<file path="config.mk">
export PLATFORM = asap7
export DESIGN_NAME = store_queue_responder
export DESIGN_NICKNAME = d
export VERILOG_FILES = /design/src/rtl/store_queue_responder.sv
export SDC_FILE = /design/constraint.sdc
export NUM_CORES = 1
export LEC_CHECK = 0
export BUFFER_PORTS_ARGS = -buffer_cell BUFx2_ASAP7_75t_R
export CAP_MARGIN = 20
export CORE_AREA = 2 2 38.7 29.8
export CORNER = BC
export DETAILED_ROUTE_END_ITERATION = 8
export DIE_AREA = 0 0 40.7 31.8
export PLACE_DENSITY = 0.85
export SLEW_MARGIN = 20
export SYNTH_ARGS = -nofsm -noshare
export SYNTH_HDL_FRONTEND = slang
export SYNTH_SLANG_ARGS = --single-unit
</file>
<file path="constraint.sdc">
# times in ps, capacitances in fF
create_clock -name clock -period 1650 [get_ports clock]
set_input_delay 247.5 -clock clock [delete_from_list [all_inputs] [get_ports clock]]
set_output_delay 247.5 -clock clock [all_outputs]
set_load 10 [all_outputs]
</file>
<file path="src/rtl/store_queue_responder.sv">
// Store-queue responder for the load/store FU request/response interface.
// Allocates store entries at dispatch, captures store address/data from the
// FU, answers loads by forwarding or a memory read, and drains committed
// stores to memory in program order over one shared memory port.
// Optional feature: define SQ_FORWARD_EN to enable store-to-load forwarding.
// Without it, a load that matches an older store waits for that store to drain.
module store_queue_responder #(
  parameter int SQ_DEPTH = 8,
  parameter int XLEN     = 32,
  parameter int IDX_W    = $clog2(SQ_DEPTH)
) (
  input  logic             clock,
  input  logic             reset,
  input  logic             dispatch_en,
  output logic [IDX_W-1:0] sq_tail,
  output logic             sq_full,
  input  logic             fu_valid,
  input  logic             fu_load,
  input  logic             fu_store,
  input  logic [XLEN-1:0]  fu_addr,
  input  logic [XLEN-1:0]  fu_value,
  input  logic [IDX_W-1:0] fu_sq_pos,
  output logic             lsq_valid,
  output logic [XLEN-1:0]  lsq_value,
  input  logic             commit_store,
  input  logic             squash,
  output logic             mem_req,
  output logic             mem_wr,
  output logic [XLEN-1:0]  mem_addr,
  output logic [XLEN-1:0]  mem_wdata,
  input  logic             mem_grant,
  input  logic             mem_rvalid,
  input  logic [XLEN-1:0]  mem_rdata
);

  localparam int CNT_W = IDX_W + 1;
  localparam logic [CNT_W-1:0] FULL_CNT = CNT_W'(SQ_DEPTH);

  typedef enum logic [2:0] {
    S_IDLE,
    S_ST_REQ,
    S_LD_REQ,
    S_LD_WAIT,
    S_DROP
  } state_t;

  state_t state_q, state_d;

  logic [IDX_W-1:0] head_q, head_d;
  logic [IDX_W-1:0] commit_q, commit_d;
  logic [IDX_W-1:0] tail_q, tail_d;
  logic [CNT_W-1:0] count_q, count_d;

  logic [SQ_DEPTH-1:0] valid_q, valid_d;
  logic [SQ_DEPTH-1:0] addr_valid_q, addr_valid_d;
  logic [SQ_DEPTH-1:0] committed_q, committed_d;
  logic [XLEN-1:0]     addr_q [SQ_DEPTH];
  logic [XLEN-1:0]     addr_d [SQ_DEPTH];
  logic [XLEN-1:0]     data_q [SQ_DEPTH];
  logic [XLEN-1:0]     data_d [SQ_DEPTH];

  logic [XLEN-1:0] ld_addr_q, ld_addr_d;
  logic            lsq_valid_q, lsq_valid_d;
  logic [XLEN-1:0] lsq_value_q, lsq_value_d;

  logic             drain_ready;
  logic             drain_free;
  logic             load_try;
  logic             ld_unknown;
  logic             ld_hit;
  logic [IDX_W-1:0] ld_lim;
  logic [IDX_W-1:0] scan_idx;
`ifdef SQ_FORWARD_EN
  logic [IDX_W-1:0] ld_hit_idx;
`endif
  logic [CNT_W-1:0] squashed_n;

  assign sq_tail     = tail_q;
  assign sq_full     = (count_q == FULL_CNT);
  assign lsq_valid   = lsq_valid_q;
  assign lsq_value   = lsq_value_q;
  assign drain_ready = valid_q[head_q] & committed_q[head_q] & addr_valid_q[head_q];
  assign load_try    = fu_valid & fu_load & ~lsq_valid_q & ~squash;

  // Scan the stores older than the load (head-relative offsets handle wrap);
  // the last match seen in offset order is the youngest older store.
  always_comb begin
    // NOTE: every combinational output gets a default before any branch so no latch is inferred.
    ld_unknown = 1'b0;
    ld_hit     = 1'b0;
    scan_idx   = '0;
`ifdef SQ_FORWARD_EN
    ld_hit_idx = '0;
`endif
    ld_lim     = fu_sq_pos - head_q;
    for (int k = 0; k < SQ_DEPTH; k++) begin
      scan_idx = head_q + IDX_W'(k);
      if ((IDX_W'(k) < ld_lim) && valid_q[scan_idx]) begin
        if (!addr_valid_q[scan_idx]) begin
          ld_unknown = 1'b1;
        end else if (addr_q[scan_idx] == fu_addr) begin
          ld_hit     = 1'b1;
`ifdef SQ_FORWARD_EN
          ld_hit_idx = scan_idx;
`endif
        end
      end
    end
  end

  // Memory-port FSM: store drain has priority, then load service; squash drops loads.
  always_comb begin
    state_d     = state_q;
    ld_addr_d   = ld_addr_q;
    lsq_valid_d = 1'b0;
    lsq_value_d = lsq_value_q;
    drain_free  = 1'b0;
    mem_req     = 1'b0;
    mem_wr      = 1'b0;
    mem_addr    = '0;
    mem_wdata   = '0;
    unique case (state_q)
      S_IDLE: begin
        if (drain_ready) begin
          state_d = S_ST_REQ;
        end else if (load_try && !ld_unknown) begin
          if (!ld_hit) begin
            state_d   = S_LD_REQ;
            ld_addr_d = fu_addr;
          end
`ifdef SQ_FORWARD_EN
          else begin
            lsq_valid_d = 1'b1;
            lsq_value_d = data_q[ld_hit_idx];
          end
`endif
        end
      end
      S_ST_REQ: begin
        mem_req   = 1'b1;
        mem_wr    = 1'b1;
        mem_addr  = addr_q[head_q];
        mem_wdata = data_q[head_q];
        if (mem_grant) begin
          drain_free = 1'b1;
          state_d    = S_IDLE;
        end
      end
      S_LD_REQ: begin
        mem_req  = 1'b1;
        mem_addr = ld_addr_q;
        if (squash) begin
          state_d = mem_grant ? S_DROP : S_IDLE;
        end else if (mem_grant) begin
          state_d = S_LD_WAIT;
        end
      end
      S_LD_WAIT: begin
        if (squash) begin
          state_d = mem_rvalid ? S_IDLE : S_DROP;
        end else if (mem_rvalid) begin
          lsq_valid_d = 1'b1;
          lsq_value_d = mem_rdata;
          state_d     = S_IDLE;
        end
      end
      S_DROP: begin
        if (mem_rvalid) state_d = S_IDLE;
      end
      default: state_d = S_IDLE;
    endcase
  end

  // Entry bookkeeping: drain free, store capture, commit, then squash or allocate.
  always_comb begin
    valid_d      = valid_q;
    addr_valid_d = addr_valid_q;
    committed_d  = committed_q;
    addr_d       = addr_q;
    data_d       = data_q;
    head_d       = head_q;
    commit_d     = commit_q;
    tail_d       = tail_q;
    count_d      = count_q;
    squashed_n   = '0;

    if (drain_free) begin
      valid_d[head_q]      = 1'b0;
      addr_valid_d[head_q] = 1'b0;
      committed_d[head_q]  = 1'b0;
      head_d               = head_q + IDX_W'(1);
      count_d              = count_d - CNT_W'(1);
    end

    // A held store request may still be presented while its entry drains; ignore it then.
    if (fu_valid && fu_store && valid_q[fu_sq_pos] && !(drain_free && (fu_sq_pos == head_q))) begin
      addr_d[fu_sq_pos]       = fu_addr;
      data_d[fu_sq_pos]       = fu_value;
      addr_valid_d[fu_sq_pos] = 1'b1;
    end

    if (commit_store) begin
      committed_d[commit_q] = 1'b1;
      commit_d              = commit_q + IDX_W'(1);
    end

    if (squash) begin
      for (int i = 0; i < SQ_DEPTH; i++) begin
        if (valid_d[i] && !committed_d[i]) begin
          valid_d[i]      = 1'b0;
          addr_valid_d[i] = 1'b0;
          squashed_n      = squashed_n + CNT_W'(1);
        end
      end
      tail_d  = commit_d;
      count_d = count_d - squashed_n;
    end else if (dispatch_en && !sq_full) begin
      valid_d[tail_q]      = 1'b1;
      addr_valid_d[tail_q] = 1'b0;
      committed_d[tail_q]  = 1'b0;
      tail_d               = tail_q + IDX_W'(1);
      count_d              = count_d + CNT_W'(1);
    end
  end

  // Control state, pointers and entry flags.
  always_ff @(posedge clock or posedge reset) begin
    if (reset) begin
      state_q      <= S_IDLE;
      head_q       <= '0;
      commit_q     <= '0;
      tail_q       <= '0;
      count_q      <= '0;
      valid_q      <= '0;
      addr_valid_q <= '0;
      committed_q  <= '0;
      ld_addr_q    <= '0;
      lsq_valid_q  <= 1'b0;
      lsq_value_q  <= '0;
    end else begin
      state_q      <= state_d;
      head_q       <= head_d;
      commit_q     <= commit_d;
      tail_q       <= tail_d;
      count_q      <= count_d;
      valid_q      <= valid_d;
      addr_valid_q <= addr_valid_d;
      committed_q  <= committed_d;
      ld_addr_q    <= ld_addr_d;
      lsq_valid_q  <= lsq_valid_d;
      lsq_value_q  <= lsq_value_d;
    end
  end

  // Entry address/data storage.
  // NOTE: payload arrays are not reset; they are only read once the valid/addr_valid flags say so.
  always_ff @(posedge clock) begin
    addr_q <= addr_d;
    data_q <= data_d;
  end

endmodule
</file>
<file path="asap7_excerpts/config.mk">
# From asap7/config.mk (excerpt)
# A value set with ?= is a default, which the design's own settings replace.
export DONT_USE_CELLS          = *x1p*_ASAP7* *xp*_ASAP7*
export DONT_USE_CELLS          += SDF* ICG*
export IO_PLACER_H             ?= M4
export IO_PLACER_V             ?= M5
export MIN_ROUTING_LAYER       ?= M2
export MIN_CLK_ROUTING_LAYER   ?= M4
export MAX_ROUTING_LAYER       ?= M7
</file>
<file path="asap7_excerpts/tech.lef">
# From asap7/lef/asap7_tech_1x_201209.lef (excerpt)
LAYER M1
  TYPE ROUTING ;
  DIRECTION VERTICAL ;
  PITCH 0.036 ;
  WIDTH 0.018 ;
END M1
LAYER M2
  TYPE ROUTING ;
  DIRECTION HORIZONTAL ;
  WIDTH 0.018 ;
  PITCH 0.045 0.036 ;
END M2
LAYER M3
  TYPE ROUTING ;
  DIRECTION VERTICAL ;
  PITCH 0.036 ;
  WIDTH 0.018 ;
END M3
LAYER M4
  TYPE ROUTING ;
  DIRECTION HORIZONTAL ;
  PITCH 0.048 ;
  WIDTH 0.024 ;
END M4
LAYER M5
  TYPE ROUTING ;
  DIRECTION VERTICAL ;
  PITCH 0.048 ;
  WIDTH 0.024 ;
END M5
LAYER M6
  TYPE ROUTING ;
  DIRECTION HORIZONTAL ;
  PITCH 0.064 ;
  WIDTH 0.032 ;
END M6
LAYER M7
  TYPE ROUTING ;
  DIRECTION VERTICAL ;
  PITCH 0.064 ;
  WIDTH 0.032 ;
  TYPE ROUTING ;
  DIRECTION VERTICAL ;
END M7
# From asap7/lef/asap7sc7p5t_28_R_1x_220121a.lef (excerpt)
SITE asap7sc7p5t
  CLASS CORE ;
  SIZE 0.054 BY 0.270 ;
END asap7sc7p5t
</file>
<file path="asap7_excerpts/setRC.tcl">
# From asap7/setRC.tcl (excerpt)
# Resistance in kohm and capacitance in fF, per um of wire. Final timing uses extracted values instead.
set_layer_rc -layer M2 -resistance 4.62311E-02 -capacitance 1.84542E-01
set_layer_rc -layer M3 -resistance 3.63251E-02 -capacitance 1.53955E-01
set_layer_rc -layer M4 -resistance 2.03083E-02 -capacitance 1.89434E-01
set_layer_rc -layer M5 -resistance 1.93005E-02 -capacitance 1.71593E-01
set_layer_rc -layer M6 -resistance 1.18619E-02 -capacitance 1.76146E-01
set_layer_rc -layer M7 -resistance 1.25311E-02 -capacitance 1.47030E-01
set_wire_rc -signal -resistance 3.23151E-02 -capacitance 1.73323E-01
set_wire_rc -clock -resistance 5.13971E-02 -capacitance 1.44549E-01
</file>
<file path="asap7_excerpts/cells.lib">
/* An excerpt, not the whole library; the values are those that the flow read. It holds, for a
   selection of cell families, the type with the most instances after synthesis. Some cells of the
   worst setup path after synthesis are included. Delay tables are given for some arcs of that path,
   cut to the rows and columns near its slews and loads. Where several tables fit an arc's edges,
   the slowest sets its delay; tables that set no delay on this path are left out. Units and nominal
   conditions, the same in each file, are given once. Everything else is left out. */
/* asap7/lib/NLDM/asap7sc7p5t_AO_RVT_FF_nldm_211120.lib.gz */
library (asap7sc7p5t_AO_RVT_FF_nldm_211120) {
  delay_model : table_lookup;
  capacitive_load_unit (1,ff);
  leakage_power_unit : "1pW";
  time_unit : "1ps";
  voltage_unit : "1V";
  nom_temperature : 0;
  nom_voltage : 0.77;
  operating_conditions (PVT_0P77V_0C) {
    process : 1;
    temperature : 0;
    voltage : 0.77;
  }
  cell (AO21x1_ASAP7_75t_R) {
    area : 0.08748;
    leakage_power () {
      value : 82.0151;
    }
    pin (Y) {
      direction : output;
      function : "(A1 * A2) + (B)";
      max_capacitance : 46.08;
    }
    pin (A1) {
      direction : input;
      capacitance : 0.620008;
    }
    pin (A2) {
      direction : input;
      capacitance : 0.634173;
    }
    pin (B) {
      direction : input;
      capacitance : 0.634463;
    }
  }
}
/* asap7/lib/NLDM/asap7sc7p5t_INVBUF_RVT_FF_nldm_220122.lib.gz */
library (asap7sc7p5t_INVBUF_RVT_FF_nldm_211120) {
  cell (INVx1_ASAP7_75t_R) {
    area : 0.04374;
    leakage_power () {
      value : 32.6162;
    }
    pin (Y) {
      direction : output;
      function : "!A";
      max_capacitance : 46.08;
    }
    pin (A) {
      direction : input;
      capacitance : 0.683716;
    }
  }
}
/* asap7/lib/NLDM/asap7sc7p5t_OA_RVT_FF_nldm_211120.lib.gz */
library (asap7sc7p5t_OA_RVT_FF_nldm_211120) {
  lu_table_template (delay_template_7x7_x1) {
    variable_1 : input_net_transition;
    variable_2 : total_output_net_capacitance;
  }
  cell (OA21x2_ASAP7_75t_R) {
    area : 0.10206;
    leakage_power () {
      value : 118.393;
    }
    pin (Y) {
      direction : output;
      function : "(A1 * B) + (A2 * B)";
      max_capacitance : 92.16;
      timing () {
        related_pin : "B";
        timing_sense : positive_unate;
        timing_type : combinational;
        when : "(A1 * !A2)";
        cell_rise (delay_template_7x7_x1) {
          index_1 ("5, 10, 20");
          index_2 ("1.44, 2.88");
          values ( \
            "16.2206, 18.7715", \
            "17.1387, 19.688", \
            "18.9316, 21.4773" \
          );
        }
      }
    }
    pin (A1) {
      direction : input;
      capacitance : 0.618357;
    }
    pin (A2) {
      direction : input;
      capacitance : 0.64849;
    }
    pin (B) {
      direction : input;
      capacitance : 0.636321;
    }
  }
}
/* asap7/lib/NLDM/asap7sc7p5t_SIMPLE_RVT_FF_nldm_211120.lib.gz */
library (asap7sc7p5t_SIMPLE_RVT_FF_nldm_250407) {
  lu_table_template (delay_template_7x7) {
    variable_1 : input_net_transition;
    variable_2 : total_output_net_capacitance;
  }
  cell (AND2x2_ASAP7_75t_R) {
    area : 0.08748;
    pin (Y) {
      direction : output;
      function : "(A * B)";
      max_capacitance : 92.16;
      timing () {
        related_pin : "A";
        timing_sense : positive_unate;
        timing_type : combinational;
        cell_rise (delay_template_7x7) {
          index_1 ("5, 10, 20");
          index_2 ("1.44, 2.88");
          values ( \
            "14.6598, 17.17", \
            "15.6383, 18.1461", \
            "17.3846, 19.9057" \
          );
        }
      }
    }
    pin (A) {
      direction : input;
      capacitance : 0.565527;
    }
    pin (B) {
      direction : input;
      capacitance : 0.577011;
    }
  }
  cell (FAx1_ASAP7_75t_R) {
    area : 0.20412;
    pin (CON) {
      direction : output;
      function : "(!A * !B) + (!A * !CI) + (!B * !CI)";
      max_capacitance : 46.08;
      timing () {
        related_pin : "B";
        timing_sense : negative_unate;
        timing_type : combinational;
        when : "(!A * CI)";
        cell_rise (delay_template_7x7) {
          index_1 ("20, 40, 80");
          index_2 ("0.72, 1.44, 2.88");
          values ( \
            "19.2649, 23.1567, 30.7468", \
            "24.4961, 29.095, 36.9912", \
            "31.6941, 37.6216, 47.7828" \
          );
        }
      }
    }
    pin (SN) {
      direction : output;
      function : "(A * B * !CI) + (A * !B * CI) + (!A * B * CI) + (!A * !B * !CI)";
      max_capacitance : 46.08;
    }
    pin (A) {
      direction : input;
      capacitance : 2.04328;
    }
    pin (B) {
      direction : input;
      capacitance : 2.24198;
    }
    pin (CI) {
      direction : input;
      capacitance : 1.65129;
    }
  }
  cell (NAND2x1_ASAP7_75t_R) {
    area : 0.08748;
    cell_leakage_power : 73.0228;
    leakage_power () {
      value : 73.0228;
    }
    pin (Y) {
      direction : output;
      function : "(!A) + (!B)";
      max_capacitance : 46.08;
    }
    pin (A) {
      direction : input;
      capacitance : 1.07898;
    }
    pin (B) {
      direction : input;
      capacitance : 1.08055;
    }
  }
  cell (XOR2x2_ASAP7_75t_R) {
    area : 0.16038;
    pin (Y) {
      direction : output;
      function : "(A * !B) + (!A * B)";
      max_capacitance : 92.16;
      timing () {
        related_pin : "A";
        timing_sense : non_unate;
        timing_type : combinational;
        cell_rise (delay_template_7x7) {
          index_1 ("20, 40, 80, 160");
          index_2 ("1.44, 2.88");
          values ( \
            "27.5547, 30.1879", \
            "31.3886, 34.001", \
            "37.0121, 39.6316", \
            "45.4209, 48.0438" \
          );
        }
      }
    }
    pin (A) {
      direction : input;
      capacitance : 0.995826;
    }
    pin (B) {
      direction : input;
      capacitance : 1.08174;
    }
  }
}
/* asap7/lib/NLDM/asap7sc7p5t_SEQ_RVT_FF_nldm_220123.lib */
library (asap7sc7p5t_SEQ_RVT_FF_nldm_220123) {
  cell (DFFHQNx1_ASAP7_75t_R) {
    area : 0.2916;
    leakage_power () {
      value : 150.698;
    }
    pin (QN) {
      direction : output;
      function : "IQN";
      max_capacitance : 46.08;
    }
    pin (CLK) {
      direction : input;
      capacitance : 0.52201;
    }
    pin (D) {
      direction : input;
      capacitance : 0.62135;
    }
    ff (IQN,IQNN) {
      clocked_on : "CLK";
      next_state : "!D";
    }
  }
}
</file>
Cells and area after synthesis, for the excerpt's cell types --
Cells by type:
- AO21x1 | count 593, area 51.876 um2
- DFFHQNx1 | count 512, area 149.299 um2
- NAND2x1 | count 510, area 44.615 um2
- OA21x2 | count 447, area 45.621 um2
- INVx1 | count 440, area 19.246 um2
- AND2x2 | count 400, area 34.992 um2
- XOR2x2 | count 13, area 2.085 um2
- FAx1 | count 5, area 1.021 um2
- types not in the excerpt (39) | count 2495, area 301.952 um2
- all cells | count 5415, area 650.705 um2

Slew, load and delay along the worst setup path after synthesis --
No wires, ideal clock.
Launch: path kind input -> register, arrival at the input port 247.5 ps
Arcs:
- AND4x1 | timing arc D -> Y, transitions rise -> rise, input slew 0.0 ps, load 0.58 fF, arc delay 20.4 ps
- BUFx2 | timing arc A -> Y, transitions rise -> rise, input slew 10.0 ps, load 6.16 fF, arc delay 21.3 ps
- AND2x2 | timing arc B -> Y, transitions rise -> rise, input slew 21.1 ps, load 1.90 fF, arc delay 19.7 ps
- AO21x1 | timing arc A2 -> Y, transitions rise -> rise, input slew 10.1 ps, load 0.64 fF, arc delay 13.5 ps
- OA21x2 | timing arc B -> Y, transitions rise -> rise, input slew 7.7 ps, load 2.70 fF, arc delay 18.9 ps
- AND2x2 | timing arc A -> Y, transitions rise -> rise, input slew 12.9 ps, load 2.58 fF, arc delay 18.1 ps
- XNOR2x2 | timing arc B -> Y, transitions rise -> fall, input slew 11.8 ps, load 1.08 fF, arc delay 25.4 ps
- XOR2x2 | timing arc B -> Y, transitions fall -> rise, input slew 7.7 ps, load 2.24 fF, arc delay 26.1 ps
- FAx1 | timing arc B -> SN, transitions rise -> fall, input slew 11.4 ps, load 1.64 fF, arc delay 39.4 ps
- AND2x2 | timing arc A -> Y, transitions fall -> fall, input slew 31.5 ps, load 2.04 fF, arc delay 23.8 ps
- FAx1 | timing arc A -> SN, transitions fall -> fall, input slew 9.4 ps, load 2.70 fF, arc delay 52.9 ps
- XOR2x2 | timing arc A -> Y, transitions fall -> rise, input slew 45.9 ps, load 2.24 fF, arc delay 33.7 ps
- FAx1 | timing arc B -> CON, transitions rise -> fall, input slew 12.1 ps, load 2.24 fF, arc delay 20.5 ps
- FAx1 | timing arc B -> CON, transitions fall -> rise, input slew 30.8 ps, load 1.08 fF, arc delay 24.2 ps
- XNOR2x2 | timing arc A -> Y, transitions rise -> fall, input slew 31.9 ps, load 0.63 fF, arc delay 28.7 ps
- AO21x1 | timing arc A2 -> Y, transitions fall -> fall, input slew 7.0 ps, load 1.08 fF, arc delay 15.2 ps
- XNOR2x2 | timing arc A -> Y, transitions fall -> rise, input slew 9.1 ps, load 0.62 fF, arc delay 20.4 ps
End of the path: data arrival time 669.9 ps, required time 1635.3 ps, slack 965.5 ps

==> results.yml <==
grt:
  grt_pass1_vias: 45546
  grt_overflow: 0
  grtUsageTotal: 0.174
  grt_pass1_wl_mm: 28.1
  grt_start_max_net_pins: 148
worst_setup_path:
  cpMaxStageDelayCell: "DFFASRHQNx1"
  crit_type: "register to primary output"
  ff2ff_path_depth: 13
  timing.rr.end: "ld_addr_q[13]"
  critPathMaxStageDelay_ps: 107
  r2r_slack_ps: 851
  crit_path_start_kind: "register"
  path_cells: "BUFx6f, BUFx16f, BUFx6f, OA211x2, OR3x1, NAND2x1, OAI22x1, BUFx2"
  required_ps: 1403
  crit_arrival_ps: 582
  endpoint_kind: "primary output"
  worstPathMaxFanout: 122
  path_common_cell: "BUFx6f"
  worst_r2r_startpoint: "head_q[0]"
logic_synthesis:
  yosys.area.top_type_share: 0.229
  synth.distinct_cells: 47
  yosysWarningCount: 1
  syn_area_per_cell_um2: 0.120
  synth_ff_type: "DFFHQNx1"
  synth_async_sr_flop_share: 0.170
  yosysTopAreaCell: "DFFHQNx1"
  synth_seq_cells: 617
  syn_area_um2: 651
  yosys-top-cells-area: "DFFHQNx1, AO21x1, OA21x2"
  synth_cells: 5415
  ys_seq_area_frac: 0.291
  synth_common_cells: "AO21x1, DFFHQNx1, NAND2x1"
  yosysMostFrequentCell: "AO21x1"
timing:
  setup_ws_ps: 820
  rsz0062_at_grt: "no"
  fin_setup_tns_ps: 0
  hold_viol: 0
  fmax_ghz: 1.21
  setup_violations: 0
  skew_ps: 16.1
  tightest_slew_ps: 298
  fin_crit_ps: 830
  post-route-period-util: 0.503
  relSlewSlack: 0.0683
  drv_slew: 0
die:
  die_x_um: 40.7
  rows: 102
  pin_count: 212
  die_area_um2: 1290
  start_util: 0.645
  fp.dieH_um: 31.8
  core-area_um2: 1010
final_layout:
  diodes: 0
  final_util: 0.658
  design_area_um2: 663
  nets: 5458
  n_fill_cell: 5265
  syn_to_final_growth_pct: 1.96
  drive_gt1_frac: 0.343
cts:
  cts_buffers: 31
  cts_setup_buffers: 0
  clock_latency_ps: 91
  clockRootBuffer: "BUFx8"
  clk_pin_slew_worst_paths_ps: 25
  clock_sinks: 617
  clk_path_buf_depth: 3
  cts-htree-levels: 1
  cts_tree: "done"
  cts_resized: 0
  cts_hold_buf: 0
placed_design:
  dpl_cell_area_um2: 648
  portBuffers: 211
  dpl.hpwl_mm: 13.6
  gp_congestion: 0.811
  dpl_worst_slack_ps: 886
worst_hold_path:
  hold_class: "register to register"
  hold_path_depth: 1
  worst_hold_path.endpoint: "ld_addr_q[24]"
  min_from: "ld_addr_q[24]"
detailed_routing:
  routed_via_density: 9.80
  drt-initial-drc-count: 2134
  via_count: 55088
  wl_mm: 19.9
  drcViolationCount: 0
  ant_nets: 0
  wl_per_cell_um: 3.54
  drt_first_pass_iters: 5
power:
  powerDensity_nw_per_um2: 8080
  p_leak_nw: 417
  ir_drop_mv: 3.26
  p_total_w: 0.00536
run_status:
  status: "finished, final reports clean"
run:
  max_cap_violations: 0
-- layer usage --
| layer | share of wire | wire length, um | vias up | GRT usage |
|---|---|---|---|---|
| M7 | 0.00020 | 4 | - | 0 |
| M5 | 0.045 | 887 | 174 | 0.0385 |
| M4 | 0.23 | 4610 | 1028 | 0.108 |
| M1 | - | - | 18872 | - |
| M6 | 0.010 | 204 | 4 | 0.00130 |
| M2 | 0.29 | 5700 | 28488 | 0.393 |
| M3 | 0.43 | 8500 | 6522 | 0.319 |
-- where the power goes --
group          switching, W  total, W  internal (W)  leakage [nW]
logic               0.00211   0.00383       0.00172           314
registers          0.000179   0.00111      0.000933          90.6
clock network      0.000218  0.000416      0.000198          12.4
total               0.00251   0.00536       0.00285           417
-- flip-flops by register name (all words and copies together), names as in the netlist --
signal,cells
addr_q,256
addr_valid_q,8
commit_q,3
committed_q,8
count_q,4
data_q,256
head_q,3
ld_addr_q,32
lsq_valid,1
lsq_value,32
sq_tail,3
state_q,3
valid_q,8
-- final cells by class --
type                            count  area (um2)  share of cell area
Clock buffer                       38        10.9              0.0164
Clock inverter                     19        2.45             0.00369
Tap cell                          256        7.46              0.0113
Sequential cell                   617         189               0.285
Inverter                          443        19.5              0.0294
Timing Repair Buffer              261        22.2              0.0335
Tie cell                          105        4.59             0.00692
Multi-Input combinational cell   3885         407               0.614
-- logic make-up (layout without fill, tap and decap cells) --
family | after synthesis | count (layout) | synth area share
AO/OA/AOI/OAI | 2020 | 2020 | 0.349
AND/OR/NAND/NOR | 1725 | 1725 | 0.241
buffers and inverters | 912 | 761 | 0.0843
flip-flops | 617 | 617 | 0.291
XOR/XNOR | 133 | 133 | 0.0328
adder cells (fa/ha/maj) | 7 | 7 | 0.00197
other | 1 | 105 | 0.0000672
-- how the worst max path moves through the flow --
stage / start / endpoint / cells after the start
6_report: head_q[0] / mem_addr[21] / 8
3_5_place_dp: mem_grant / count_q[3] / 17
4_1_cts: head_q[0] / mem_addr[16] / 7
2_1_floorplan: mem_grant / count_q[3] / 17
5_1_grt: head_q[0] / mem_addr[17] / 8
3_3_place_gp: mem_grant / count_q[3] / 17
-- placed cells by master, fill, tap and decap left out, types with 10 or more instances in the layout --
cell type / n
AO211x2: 32
NOR2x1: 204
XOR2x2: 13
AOI211x1: 54
NOR3x1: 23
INVx1: 438
NAND2x1: 508
BUFx6f: 12
OR5x1: 60
DFFASRHQNx1: 105
AND2x2: 400
OAI22x1: 67
BUFx3: 30
BUFx16f: 35
TIEHIx1: 105
OA22x2: 10
AND3x1: 97
AOI22x1: 59
OR3x1: 198
BUFx2: 213
OA211x2: 374
AO33x2: 17
AO32x1: 52
AND4x1: 14
XNOR2x2: 120
OAI21x1: 49
AO22x1: 98
OR4x1: 112
OR2x2: 81
OA21x2: 447
AOI21x1: 109
AO21x1: 593
DFFHQNx1: 512
AO221x1: 42
-- metrics by stage --
step | hold slack [ps] | std cells
floorplan | 40.5 | 5519
global placement | 41.5 | 5556
detailed placement | 42.0 | 5558
CTS | 42.2 | 5615
global route | 42.7 | 5624
finish | 42.4 | 5624
-- worst max-delay path: cells and delay by family (launching register included) --
kind	cells	cell delay, ps
buf+inv	4	150
compound gates	2	90
flops	1	107
simple gates	2	43
No activity file was read; power rests on OpenSTA's default activity.
